**config.mk**
```make
export PLATFORM = asap7
export DESIGN_NAME = run_ctl_flat
export DESIGN_NICKNAME = d
export VERILOG_FILES = /design/src/rtl/run_ctl_if.sv /design/src/rtl/run_ctl.sv /design/src/flat_wrapper.sv
export SDC_FILE = /design/constraint.sdc
export NUM_CORES = 1
export LEC_CHECK = 0
export BUFFER_PORTS_ARGS = -buffer_cell BUFx2_ASAP7_75t_R
export CORE_MARGIN = 1
export CORE_UTILIZATION = 60
export CORNER = BC
export DETAILED_ROUTE_END_ITERATION = 10
export PLACE_DENSITY = 0.87
export SKIP_LAST_GASP = 1
export SLEW_MARGIN = 10
export SYNTH_ARGS = -nofsm -noshare
export SYNTH_HDL_FRONTEND = slang
export SYNTH_SLANG_ARGS = --single-unit
```
**constraint.sdc**
```tcl
# times in ps, capacitances in fF
create_clock -name clk -period 640 [get_ports clk]
set_clock_uncertainty 5 [all_clocks]
set_input_delay 64 -clock clk [delete_from_list [all_inputs] [get_ports clk]]
set_output_delay 64 -clock clk [all_outputs]
set_load 1 [all_outputs]
```
**src/rtl/run_ctl_if.sv**
```systemverilog
// Panel/sequencer-side signal bundle for the run/step controller.
// The slave modport is the controller; the master modport is the panel and sequencer side.
interface run_ctl_if #(
  parameter int CNT_W = 16
);
  logic             run;
  logic             step_cycle;
  logic             step_instr;
  logic             halt_req;
  logic [1:0]       sm;
  logic             sm_en;
  logic             running;
  logic             halted;
  logic [CNT_W-1:0] cycle_cnt;
  logic [CNT_W-1:0] instr_cnt;

  modport master (
    output run, step_cycle, step_instr, halt_req, sm,
    input  sm_en, running, halted, cycle_cnt, instr_cnt
  );

  modport slave (
    input  run, step_cycle, step_instr, halt_req, sm,
    output sm_en, running, halted, cycle_cnt, instr_cnt
  );
endinterface

```
**src/rtl/run_ctl.sv**
```systemverilog
// Run/step controller: drives the sequencer enable for free-run, cycle step,
// instruction step and HALT, and counts issued cycles and completed instructions.
module run_ctl #(
  parameter int CNT_W = 16
) (
  input  logic     clk,
  input  logic     rst,
  run_ctl_if.slave bus
);

  typedef enum logic [2:0] {
    S_IDLE,
    S_RUN,
    S_STEP_C,
    S_STEP_I,
    S_HALT
  } state_t;

  localparam logic [1:0]       SM_EXEC = 2'b10;
  localparam logic [CNT_W-1:0] CNT_MAX = '1;
  localparam logic [CNT_W-1:0] CNT_ONE = {{(CNT_W-1){1'b0}}, 1'b1};

  state_t           state_q, state_d;
  logic             sm_en_q, sm_en_d;
  logic             running_q, running_d;
  logic             halted_q, halted_d;
  logic             step_hlt_q, step_hlt_d;
  logic [CNT_W-1:0] cycle_cnt_q, cycle_cnt_d;
  logic [CNT_W-1:0] instr_cnt_q, instr_cnt_d;

  // 11 is folded into EXEC so an illegal state always stops after one advance.
  logic stop_pt;
  assign stop_pt = bus.sm[1];

  // NOTE: every variable gets a default at the top of always_comb; a path that
  // leaves one unassigned would infer a latch.
  always_comb begin
    state_d    = state_q;
    sm_en_d    = 1'b0;
    step_hlt_d = 1'b0;

    unique case (state_q)
      S_IDLE: begin
        if (bus.run) begin
          state_d = S_RUN;
          sm_en_d = 1'b1;
        end else if (bus.step_instr) begin
          state_d = S_STEP_I;
          sm_en_d = 1'b1;
        end else if (bus.step_cycle) begin
          state_d    = S_STEP_C;
          sm_en_d    = 1'b1;
          // The sequencer has moved on by the next edge, so remember the HLT here.
          step_hlt_d = stop_pt && bus.halt_req;
        end
      end
      S_RUN: begin
        sm_en_d = 1'b1;
        if (stop_pt) begin
          if (bus.halt_req)  state_d = S_HALT;
          else if (!bus.run) state_d = S_IDLE;
        end
      end
      S_STEP_I: begin
        sm_en_d = 1'b1;
        if (stop_pt) state_d = bus.halt_req ? S_HALT : S_IDLE;
      end
      S_STEP_C: state_d = step_hlt_q ? S_HALT : S_IDLE;
      S_HALT:   state_d = S_HALT;
      default:  state_d = S_IDLE;
    endcase

    // running covers every advance issued in a run or instruction-step burst,
    // including the final one, but never overlaps halted.
    running_d = ((state_q == S_RUN) || (state_q == S_STEP_I) ||
                 (state_d == S_RUN) || (state_d == S_STEP_I)) &&
                (state_d != S_HALT);
    halted_d  = (state_d == S_HALT);

    cycle_cnt_d = cycle_cnt_q;
    instr_cnt_d = instr_cnt_q;
    if (sm_en_d && (cycle_cnt_q != CNT_MAX))
      cycle_cnt_d = cycle_cnt_q + CNT_ONE;
    if (sm_en_d && (bus.sm == SM_EXEC) && (instr_cnt_q != CNT_MAX))
      instr_cnt_d = instr_cnt_q + CNT_ONE;
  end

  // NOTE: sequential state uses non-blocking assignments so every register
  // samples the pre-edge values, independent of statement order.
  always_ff @(posedge clk) begin
    if (rst) begin
      state_q     <= S_IDLE;
      sm_en_q     <= 1'b0;
      running_q   <= 1'b0;
      halted_q    <= 1'b0;
      step_hlt_q  <= 1'b0;
      cycle_cnt_q <= '0;
      instr_cnt_q <= '0;
    end else begin
      state_q     <= state_d;
      sm_en_q     <= sm_en_d;
      running_q   <= running_d;
      halted_q    <= halted_d;
      step_hlt_q  <= step_hlt_d;
      cycle_cnt_q <= cycle_cnt_d;
      instr_cnt_q <= instr_cnt_d;
    end
  end

  assign bus.sm_en     = sm_en_q;
  assign bus.running   = running_q;
  assign bus.halted    = halted_q;
  assign bus.cycle_cnt = cycle_cnt_q;
  assign bus.instr_cnt = instr_cnt_q;

endmodule

```
**src/flat_wrapper.sv**
```systemverilog
// flat-port wrapper written by rule: the top's interface ports become plain ports
module run_ctl_flat 
#(
  parameter int CNT_W = 16
)
  (clk, rst, bus_run, bus_step_cycle, bus_step_instr, bus_halt_req, bus_sm, bus_sm_en, bus_running, bus_halted, bus_cycle_cnt, bus_instr_cnt);
  run_ctl_if #(.CNT_W(CNT_W)) bus_i ();
  input  logic clk;
  input  logic rst;
  input wire logic [$bits(bus_i.run)-1:0] bus_run;
  input wire logic [$bits(bus_i.step_cycle)-1:0] bus_step_cycle;
  input wire logic [$bits(bus_i.step_instr)-1:0] bus_step_instr;
  input wire logic [$bits(bus_i.halt_req)-1:0] bus_halt_req;
  input wire logic [$bits(bus_i.sm)-1:0] bus_sm;
  output wire logic [$bits(bus_i.sm_en)-1:0] bus_sm_en;
  output wire logic [$bits(bus_i.running)-1:0] bus_running;
  output wire logic [$bits(bus_i.halted)-1:0] bus_halted;
  output wire logic [$bits(bus_i.cycle_cnt)-1:0] bus_cycle_cnt;
  output wire logic [$bits(bus_i.instr_cnt)-1:0] bus_instr_cnt;
  assign bus_i.run = bus_run;
  assign bus_i.step_cycle = bus_step_cycle;
  assign bus_i.step_instr = bus_step_instr;
  assign bus_i.halt_req = bus_halt_req;
  assign bus_i.sm = bus_sm;
  assign bus_sm_en = bus_i.sm_en;
  assign bus_running = bus_i.running;
  assign bus_halted = bus_i.halted;
  assign bus_cycle_cnt = bus_i.cycle_cnt;
  assign bus_instr_cnt = bus_i.instr_cnt;
  run_ctl #(.CNT_W(CNT_W)) u_core (.clk(clk), .rst(rst), .bus(bus_i));
endmodule
```
# ---- After elaboration in Yosys (flattened, before gate mapping)
# Cells that the tools add are included.
dict set report word_totals {
  register_bits 39
  wordCells 47
  out_inout_bits 35
  input_bits 8
}
dict set report classes {
  n_mux 14
  eq_ne 11
  bitwise_logic 2
  reduce_logical 11
  n_addsub 2
}
# cell n
set ops {}
lappend ops {{$add A16 B1 Y16 const B} 2}
lappend ops {{$ne A16 B16 Y1 const B} 2}
lappend ops {{$mux W3} 9}
lappend ops {{$pmux W3 S5} 1}
lappend ops {{$eq A3 B2 Y1 const B} 3}
lappend ops {{$eq A3 B1 Y1 const B} 2}
lappend ops {{$eq A3 B3 Y1 const B} 2}
lappend ops {{$logic_and A1 B1 Y1} 5}
lappend ops {{$reduce_or A5 Y1} 1}
lappend ops {{$logic_not A3 Y1} 1}
lappend ops {{$logic_or A1 B1 Y1} 3}
lappend ops {{$mux W1} 3}
lappend ops {{$ne A3 B3 Y1 const B} 1}
lappend ops {{$eq A2 B2 Y1 const B} 1}
lappend ops {{$not A1 Y1} 2}
lappend ops {{$pmux W1 S2} 1}
lappend ops {{$reduce_or A2 Y1} 1}

# ---- Longest topological paths before layout
# Gate-level depths: netlist of the first run.
dict set report logic_depth {
  depth_word 8
  ltp_mapped 8
  ltp_nobuf 5
}

# ---- Worst setup path before layout of the first run
# No wires, ideal clock.
dict set report synth_timing {
  kind {input to register}
  start {input port bus_step_cycle}
  end {register u_core.instr_cnt_q[7], in the netlist u_core.bus.instr_cnt[7]}
  arrival_ps 208.6
  path_slack_ps 411.2
  n_path_buf 3
  t_required_ps 619.8
  setup_ps 15.2
  cell_stages 8
  path_cell_list {OA31x2 OA21x2 BUFx2 OA211x2 BUFx6f BUFx12f NAND2x1 AND3x2}
}
dict set report synth_between {
  elab_chain_len 6
}
# element line_no
set synth_rtl {}
lappend synth_rtl {{start: declaration} flat_wrapper.sv:11} ;# input wire logic [$bits(bus_i.step_cycle)-1:0] bus_step_cycle;
lappend synth_rtl {{$mux W1} run_ctl.sv:50} ;# end else if (bus.step_cycle) begin
lappend synth_rtl {{$mux W1} run_ctl.sv:47} ;# end else if (bus.step_instr) begin
lappend synth_rtl {{$mux W1} run_ctl.sv:44} ;# if (bus.run) begin
lappend synth_rtl {{$pmux W1 S2} run_ctl.sv:42} ;# unique case (state_q)
lappend synth_rtl {{$logic_and A1 B1 Y1 (2 in a row)} run_ctl.sv:84} ;# if (sm_en_d && (bus.sm == SM_EXEC) && (instr_cnt_q != CNT_MAX))
lappend synth_rtl {{end signal: assignment} run_ctl.sv:106} ;# instr_cnt_q <= instr_cnt_d;
lappend synth_rtl {{end: declaration} run_ctl.sv:29} ;# logic [CNT_W-1:0] instr_cnt_q, instr_cnt_d;
# Every way passes these cells.
# A chain may end at the register's enable or synchronous reset.

# ---- Worst setup path in the final report of the first run
dict set report layout_timing {
  start {register u_core.instr_cnt_q[3], in the netlist u_core.bus.instr_cnt[3]}
  end {register u_core.instr_cnt_q[2], in the netlist u_core.bus.instr_cnt[2]}
}
dict set report layout_between {
  elab_chain_len 2
}
# element line_no
set layout_rtl {}
lappend layout_rtl {{$ne A16 B16 Y1} run_ctl.sv:84}
lappend layout_rtl {{$logic_and A1 B1 Y1} run_ctl.sv:84}
# Every way passes these cells.

==> results.sh, run 1 <==
export IMPL_outcome="finished clean"
export IMPL_cts_made_buffers=5
export IMPL_hold_end="u_core.bus.instr_cnt[3]"
export IMPL_nNetsFinal=279
export IMPL_critPathMaxStageDelay_ps=52
export IMPL_period_share_pct=37.4
export IMPL_avgViaCountPerCell=6.64
export IMPL_drv_cap=0
export IMPL_async_flop_share_pct=0
export IMPL_grt_pass1_wl_um=782
export IMPL_die_h_um=8.88
export IMPL_crit_arrival_ps=268
export IMPL_multi_input_area_um2=14.6
export IMPL_power_leakage_nw=20.0
export IMPL_drtIter0Drc=38
export IMPL_syn_nets=237
export IMPL_root_buffer="BUFx2"
export IMPL_avgSynthCellArea_um2=0.124
export IMPL_die_area_um2=78.8
export IMPL_place_congestion=0.500
export IMPL_post_cts_setup_buffers=0
export IMPL_dr_total_vias=2131
export IMPL_core_area_um2=45.9
export IMPL_setup_viol=0
export IMPL_clock_sinks=38
export IMPL_synth_cells=229
export IMPL_ys_types=28
export IMPL_wl_m3_um=230
export IMPL_n_antenna_cell=0
export IMPL_clkTransAtPathRegs_ps=26
export IMPL_synth_ff_type="DFFHQNx1"
export IMPL_drive_gt1_share_pct=34.3
export IMPL_path_class="reg2reg"
export IMPL_synth_seq_cells=38
export IMPL_first_global_vias=1914
export IMPL_htreeDepth=2
export IMPL_slew_headroom_pct=65.6
export IMPL_r2r_setup_slack_ps=401
export IMPL_fin_area_um2=32.7
export IMPL_numPortBuffers=42
export IMPL_power_per_cell_area_nw_per_um2=4950
export IMPL_worstSkewPairLatency_ps=39
export IMPL_fin_tns_setup_ps=0
export IMPL_drt_first_pass_iters=2
export IMPL_cpMaxStageDelayCell="OR5x1"
export IMPL_hold_path_class="reg2reg"
export IMPL_grt_use_total_pct=7.69
export IMPL_seq_area_frac_synth_pct=39.0
export IMPL_hold_depth=1
export IMPL_timing_hold_ws_ps=35.3
export IMPL_ioPinCount=43
export IMPL_die_x_um=8.88
export IMPL_layout_common_cells="BUFx2, INVx1, DFFHQNx1"
export IMPL_path_cells="OR5x1 -> OR3x1 -> OA211x2 -> NAND3x1 -> AND3x1"
export IMPL_dp_hpwl_um=369
export IMPL_hold_path_startpoint="u_core.bus.instr_cnt[3]"
export IMPL_total_power_uw=162
export IMPL_fillers=265
export IMPL_path_depth=5
export IMPL_path_buf_inv=0
export IMPL_startpoint_type="register"
export IMPL_wl_per_cell_um=1.49
export IMPL_finalMaxSlewViolations=0
export IMPL_fmax_ghz=4.18
export IMPL_syn2layout_area_growth_pct=15.1
export IMPL_critPathCaptureType="register"
export IMPL_place_area_um2=32.1
export IMPL_period_needed_ps=239
export IMPL_ant_nets=0
export IMPL_r2r_start="u_core.bus.instr_cnt[3]"
export IMPL_synth_cell_area_um2=28.4
export IMPL_rr_endpoint="u_core.bus.instr_cnt[2]"
export IMPL_r2r_cells=5
export IMPL_worstMarginPinSlew_ps=110
export IMPL_highest_layer="M5"
export IMPL_grt_max_degree=23
export IMPL_wl_m2_um=186
export IMPL_rows=25
export IMPL_cp_required_ps=668
export IMPL_finalWirelength_um=479
export IMPL_seq_area_um2=11.1
export IMPL_rsz0062_at_grt="false"
export IMPL_drc=0
export IMPL_worstPathMaxFanout=19
export IMPL_cts_resized=0
export IMPL_tritoncts="done"
export IMPL_start_util_pct=61.8
export IMPL_utilization_pct=71.1
export IMPL_synth_warnings=1
export IMPL_clockBufferDepth=2
export IMPL_path_delay_family="simple AND/OR/NAND/NOR gates"
export IMPL_wl_m4_um=41
export IMPL_final_common_cell="BUFx2"
export IMPL_grt_overflow_total=0
export IMPL_ctsHoldBuffers=0
export IMPL_final_hold_viol_count=0
export IMPL_ir_drop_mv=1.25
[metal layers]
metal,vias up,track usage [%]
M5,0,3.43
M4,34,2.64
M6,0,0
M3,106,15.1
M1,854,-
M7,-,0
M2,1137,16.3
[report_power, final]
group,leakage [nW],internal (mW),switching (mW)
clock,0.353,0.0152,0.0296
combinational,13.4,0.0106,0.0110
sequential,6.23,0.0927,0.00269
[registers in the layout (all words and copies together) (netlist names)]
| name | count |
|---|---|
| u_core.bus.cycle_cnt | 16 |
| u_core.bus.instr_cnt | 16 |
| u_core.bus.running | 1 |
| u_core.bus.sm_en | 1 |
| u_core.state_q | 3 |
| u_core.step_hlt_q | 1 |
[Yosys cell counts (all sizes together), types with 4 or more instances]
cell type   n  area share [%]
OR2         6             1.8
OAI21       4             1.6
OA21        6             2.2
OA211       9             3.7
NOR3        4             2.3
BUF         7             2.8
OR3        12             3.7
AOI21       9             3.7
DFFHQN     38              39
NAND2      11             3.4
AND2       10             3.1
AND3       16             5.2
OR4         9             3.2
OR5         4             1.6
INV        45             6.9
AO21       14             4.3
XNOR2       6             3.4
NOR2        8             2.5
[through the flow]
step / instances / setup slack [ps]
after floorplan: 229 / 411
after detailed placement: 314 / 389
after CTS: 321 / 403
after global placement: 314 / 391
final: 321 / 401
after global routing: 321 / 395
[final cells by class]
cell class / instances / share of cell area (%)
tap: 50 / 4.46
sequential: 38 / 33.9
inverter: 45 / 6.02
clock buffer: 6 / 1.47
clock inverter: 1 / 0.223
multi-input combinational: 139 / 44.5
timing repair buffer: 42 / 9.37
[worst max-delay path by stage]
| stage | startpoint | slack (ps) | endpoint |
|---|---|---|---|
| 2_1_floorplan | bus_step_cycle | 411 | u_core.bus.instr_cnt[7] |
| 3_3_place_gp | bus_step_instr | 391 | u_core.bus.instr_cnt[2] |
| 3_5_place_dp | bus_step_instr | 389 | u_core.bus.instr_cnt[2] |
| 4_1_cts | u_core.bus.instr_cnt[3] | 403 | u_core.bus.instr_cnt[2] |
| 5_1_grt | u_core.bus.instr_cnt[3] | 395 | u_core.bus.instr_cnt[2] |
| 6_report | u_core.bus.instr_cnt[3] | 401 | u_core.bus.instr_cnt[2] |
[cell families (layout without fill, tap and decap cells)]
kind of cell | Yosys count | in the layout | share of synthesized area [%]
xor+xnor | 6 | 6 | 3.39
flops | 38 | 38 | 39.0
simple gates | 87 | 87 | 29.7
buf+inv | 52 | 94 | 9.71
compound gates | 46 | 46 | 18.1
Note: power is estimated with default switching activity, not from simulation.
==> run 2: changes to the inputs <==
Settings changed: CORE_UTILIZATION 60 to 55, PLACE_DENSITY 0.87 to 0.81.
Clock period 640 ps to 240 ps, I/O delays scaled along.
==> run 2 against run 1 <==
  * Count of clock-buffer cells in the layout rose by 2
  * Total power rose to 2.9 times the previous value
  * Cell count rose by 3.4%
  * Register-to-register slack got worse by 380 ps
  * Sequential cell count did not move
  * Global-route usage fell by 0.43 points
  * Worst setup slack got worse by 380 ps
  * Wire length rose by 0.84%
  * Cell area rose by 3.0%
  * Via count fell by 2.9%
  * Critical path type unchanged
  * Largest power group unchanged
  * Highest routed layer unchanged
==> results.sh, run 2 (synthesis results as in run 1) <==
export IMPL_wl_m4_um=38
export IMPL_critPathCaptureType="register"
export IMPL_drc=0
export IMPL_drtIter0Drc=23
export IMPL_drive_gt1_share_pct=36.4
export IMPL_ir_drop_mv=4.26
export IMPL_wl_m2_um=205
export IMPL_start_util_pct=56.7
export IMPL_tritoncts="done"
export IMPL_finalMaxSlewViolations=0
export IMPL_drv_cap=0
export IMPL_setup_viol=0
export IMPL_place_area_um2=32.8
export IMPL_final_hold_viol_count=0
export IMPL_ioPinCount=43
export IMPL_path_buf_inv=1
export IMPL_crit_arrival_ps=246
export IMPL_grt_max_degree=22
export IMPL_cp_required_ps=266
export IMPL_clockBufferDepth=2
export IMPL_place_congestion=0.517
export IMPL_core_area_um2=50.0
export IMPL_path_class="reg2reg"
export IMPL_syn2layout_area_growth_pct=18.5
export IMPL_cpMaxStageDelayCell="DFFHQNx1"
export IMPL_cts_made_buffers=5
export IMPL_numPortBuffers=42
export IMPL_worstPathMaxFanout=15
export IMPL_dp_hpwl_um=375
export IMPL_n_antenna_cell=0
export IMPL_path_delay_family="simple AND/OR/NAND/NOR gates"
export IMPL_nNetsFinal=287
export IMPL_worstMarginPinSlew_ps=58.3
export IMPL_grt_use_total_pct=7.26
export IMPL_utilization_pct=67.2
export IMPL_path_cells="OR4x1 -> OR3x1 -> OA211x2 -> BUFx3 -> NAND2x1 -> AND3x2"
export IMPL_grt_pass1_wl_um=804
export IMPL_clkTransAtPathRegs_ps=26
export IMPL_period_needed_ps=220
export IMPL_die_x_um=9.18
export IMPL_drt_first_pass_iters=3
export IMPL_power_per_cell_area_nw_per_um2=13800
export IMPL_slew_headroom_pct=81.8
export IMPL_die_area_um2=84.3
export IMPL_final_common_cell="BUFx2"
export IMPL_power_leakage_nw=21.0
export IMPL_startpoint_type="register"
export IMPL_ant_nets=0
export IMPL_fmax_ghz=4.54
export IMPL_clock_sinks=38
export IMPL_dr_total_vias=2070
export IMPL_rows=26
export IMPL_critPathMaxStageDelay_ps=49
export IMPL_die_h_um=9.18
export IMPL_wl_per_cell_um=1.45
export IMPL_avgViaCountPerCell=6.23
export IMPL_wl_m3_um=216
export IMPL_grt_overflow_total=0
export IMPL_first_global_vias=1888
export IMPL_fin_area_um2=33.7
export IMPL_htreeDepth=2
export IMPL_finalWirelength_um=483
export IMPL_hold_path_class="in2reg"
export IMPL_fillers=277
export IMPL_outcome="finished clean"
export IMPL_rsz0062_at_grt="false"
export IMPL_period_share_pct=91.8
export IMPL_root_buffer="BUFx2"
export IMPL_worstSkewPairLatency_ps=39
export IMPL_fin_tns_setup_ps=0
export IMPL_layout_common_cells="BUFx2, INVx1, DFFHQNx1"
## run 2: changes by cell type in the layout (fill, tap and decap cells not counted)
cell    delta
BUFx12     +1
BUFx3      +7
BUFx2      +2
INVx3      -1
## run 2: worst reg2reg max path: stages (launching register included)
cell	delay, ps
DFFHQNx1	49
OR4x1	32
OR3x1	25
OA211x2	44
BUFx3	28
NAND2x1	9
AND3x2	21
## run 2: report_power, final
part	internal (mW)	switching (mW)
logic	0.0312	0.0319
clock network	0.0715	0.0785
registers	0.247	0.00522
total	0.350	0.116
## run 2: per-stage QoR
| stage | power [mW] | std cells | setup slack (ps) | hold WS, ps |
|---|---|---|---|---|
| 2_1_floorplan | 0.312 | 229 | 19.4 | 22.6 |
| 3_3_place_gp | 0.325 | 323 | 21.2 | 32.9 |
| 3_5_place_dp | 0.325 | 323 | 18.1 | 34.2 |
| 4_1_cts | 0.467 | 332 | 21.1 | 2.18 |
| 5_1_grt | 0.477 | 332 | 14.3 | 1.68 |
| 6_report | 0.465 | 332 | 19.8 | 3.79 |
## run 2: per-layer routing
| layer | up-vias | share of wire, % | global-route usage (%) |
|---|---|---|---|
| M2 | 1073 | 42 | 16.3 |
| M6 | 0 | 0 | 0 |
| M4 | 29 | 7.9 | 2.92 |
| M5 | 0 | 4.6 | 3.20 |
| M3 | 97 | 45 | 13.2 |
| M1 | 871 | - | - |
| M7 | - | 0 | 0 |
## run 2: final cells by class
cell class | instances | area [µm²] | share of cell area (%)
clock buffer | 8 | 0.787 | 2.34
inverter | 45 | 1.97 | 5.85
multi-input combinational | 139 | 14.6 | 43.2
sequential | 38 | 11.1 | 32.9
tap | 52 | 1.52 | 4.51
timing repair buffer | 50 | 3.75 | 11.1
## run 2: worst paths after layout
kind,start,end,slack [ps],cells after the start
setup / recovery,u_core.bus.instr_cnt[13],u_core.bus.instr_cnt[1],20,6
hold / removal,rst,u_core.bus.cycle_cnt[12],4,2
setup reg to reg,u_core.bus.instr_cnt[13],u_core.bus.instr_cnt[1],20,6
hold reg to reg,u_core.bus.instr_cnt[3],u_core.bus.instr_cnt[3],34,1
## run 2: what timing repair did
| item | 4_1_cts | 5_1_grt |
|---|---|---|
| hold buffers | 1 | 0 |
| endpoints found under the hold margin | 1 | 0 |
| gates resized for setup | 0 | 0 |
| endpoints found under the setup margin | 0 | 0 |
| setup buffers | 0 | 0 |
==> run 3: changes to the inputs <==
Settings changed: PLACE_DENSITY 0.81 to 0.84, TNS_END_PERCENT set to 20.
==> run 3 against run 2 <==
  * Sequential cell count did not move
  * Non-clock buffer count fell by 2
  * Worst setup slack got worse by 0.94 ps
  * Sequential share of layout area rose by 0.24 points
  * Sequential power barely moved
  * Combinational power fell by 1%
  * Register-to-register slack barely moved
  * Cell count fell by 0.60%
  * Largest cell class unchanged
==> results.sh, run 3 (synthesis results as in run 1) <==
export IMPL_drtIter0Drc=46
export IMPL_wl_per_cell_um=1.53
export IMPL_fillers=277
export IMPL_first_global_vias=1965
export IMPL_place_area_um2=32.6
export IMPL_clock_sinks=38
export IMPL_drv_cap=0
export IMPL_worstSkewPairLatency_ps=39
export IMPL_die_h_um=9.18
export IMPL_critPathCaptureType="register"
export IMPL_worstMarginPinSlew_ps=64.6
export IMPL_layout_common_cells="BUFx2, INVx1, DFFHQNx1"
export IMPL_finalMaxSlewViolations=0
export IMPL_grt_pass1_wl_um=828
export IMPL_setup_viol=0
export IMPL_grt_use_total_pct=7.40
export IMPL_finalWirelength_um=506
export IMPL_fin_tns_setup_ps=0
export IMPL_numPortBuffers=42
export IMPL_rsz0062_at_grt="false"
export IMPL_htreeDepth=2
export IMPL_syn2layout_area_growth_pct=17.7
export IMPL_ant_nets=0
export IMPL_period_share_pct=92.2
export IMPL_grt_overflow_total=0
export IMPL_grt_max_degree=20
export IMPL_clkTransAtPathRegs_ps=26
export IMPL_clockBufferDepth=2
export IMPL_worstPathMaxFanout=19
export IMPL_period_needed_ps=221
export IMPL_startpoint_type="register"
export IMPL_n_antenna_cell=0
export IMPL_dr_total_vias=2113
export IMPL_ioPinCount=43
export IMPL_drc=0
export IMPL_final_common_cell="BUFx2"
export IMPL_nNetsFinal=285
export IMPL_power_leakage_nw=20.7
export IMPL_fmax_ghz=4.52
export IMPL_power_per_cell_area_nw_per_um2=13500
export IMPL_die_area_um2=84.3
export IMPL_drt_first_pass_iters=2
export IMPL_die_x_um=9.18
export IMPL_cts_made_buffers=5
export IMPL_avgViaCountPerCell=6.40
export IMPL_crit_arrival_ps=246
export IMPL_root_buffer="BUFx2"
export IMPL_dp_hpwl_um=386
export IMPL_rows=26
export IMPL_start_util_pct=56.7
export IMPL_fin_area_um2=33.4
export IMPL_final_hold_viol_count=0
export IMPL_path_class="reg2reg"
export IMPL_hold_path_class="in2reg"
export IMPL_cp_required_ps=265
export IMPL_outcome="finished clean"
export IMPL_place_congestion=0.517
export IMPL_ir_drop_mv=3.45
export IMPL_cts_resized=0
export IMPL_slew_headroom_pct=79.8
export IMPL_drive_gt1_share_pct=36.0
export IMPL_core_area_um2=50.0
export IMPL_tritoncts="done"
## run 3: cell count changes in the layout (fill, tap and decap cells not counted), sizes merged
cell	delta
BUF	-2
## run 3: worst paths after layout
path | cells past startpoint | slack (ps) | end | startpoint
hold / removal | 2 | 3 | u_core.bus.cycle_cnt[11] | rst
setup / recovery | 5 | 19 | u_core.bus.instr_cnt[2] | u_core.bus.instr_cnt[13]
setup reg to reg | 5 | 19 | u_core.bus.instr_cnt[2] | u_core.bus.instr_cnt[13]
hold reg to reg | 1 | 35 | u_core.bus.instr_cnt[3] | u_core.bus.instr_cnt[3]
## run 3: stage by stage
stage,power [mW],hold slack (ps),setup slack (ps),utilization (%),instances
2_1_floorplan,0.312,22.6,19.4,-,229
3_3_place_gp,0.324,33.2,21.5,65.2,321
3_5_place_dp,0.324,34.2,18.6,65.2,321
4_1_cts,0.454,2.66,21.2,66.8,330
5_1_grt,0.463,2.61,16.2,66.8,330
6_report,0.452,3.46,18.8,66.8,330
## run 3: area by class of cell
class / count / area (µm²) / share of cell area, %
inverter: 45 / 1.97 / 5.89
timing repair buffer: 48 / 3.57 / 10.7
clock buffer: 8 / 0.714 / 2.14
tap: 52 / 1.52 / 4.54
sequential: 38 / 11.1 / 33.2
multi-input combinational: 139 / 14.6 / 43.6
## run 3: power breakdown
part           leakage (nW)  switching (mW)  internal (mW)
clock                 0.478          0.0793         0.0581
sequential             6.23         0.00564          0.247
combinational          14.0          0.0320         0.0303
total                  20.7           0.117          0.336
## run 3: repair_timing
action                     in CTS  in global routing
setup buffers                   0                  0
hold endpoints to repair        1                  0
hold buffers                    1                  0
setup endpoints to repair       0                  0
## run 3: metal layers
layer	track usage [%]	up-vias	routed length [µm]
M1	-	867	-
M2	16.2	1103	201
M3	15.0	114	252
M4	2.16	29	36
M5	2.45	0	15
M6	0	0	0
M7	0	-	0
## run 3: worst max-delay path, cell delays in order (launching register included)
cell      delay [ps]
DFFHQNx1          49
OR4x1             32
OR3x1             26
OA211x2           48
NAND3x1           29
AND3x1            21
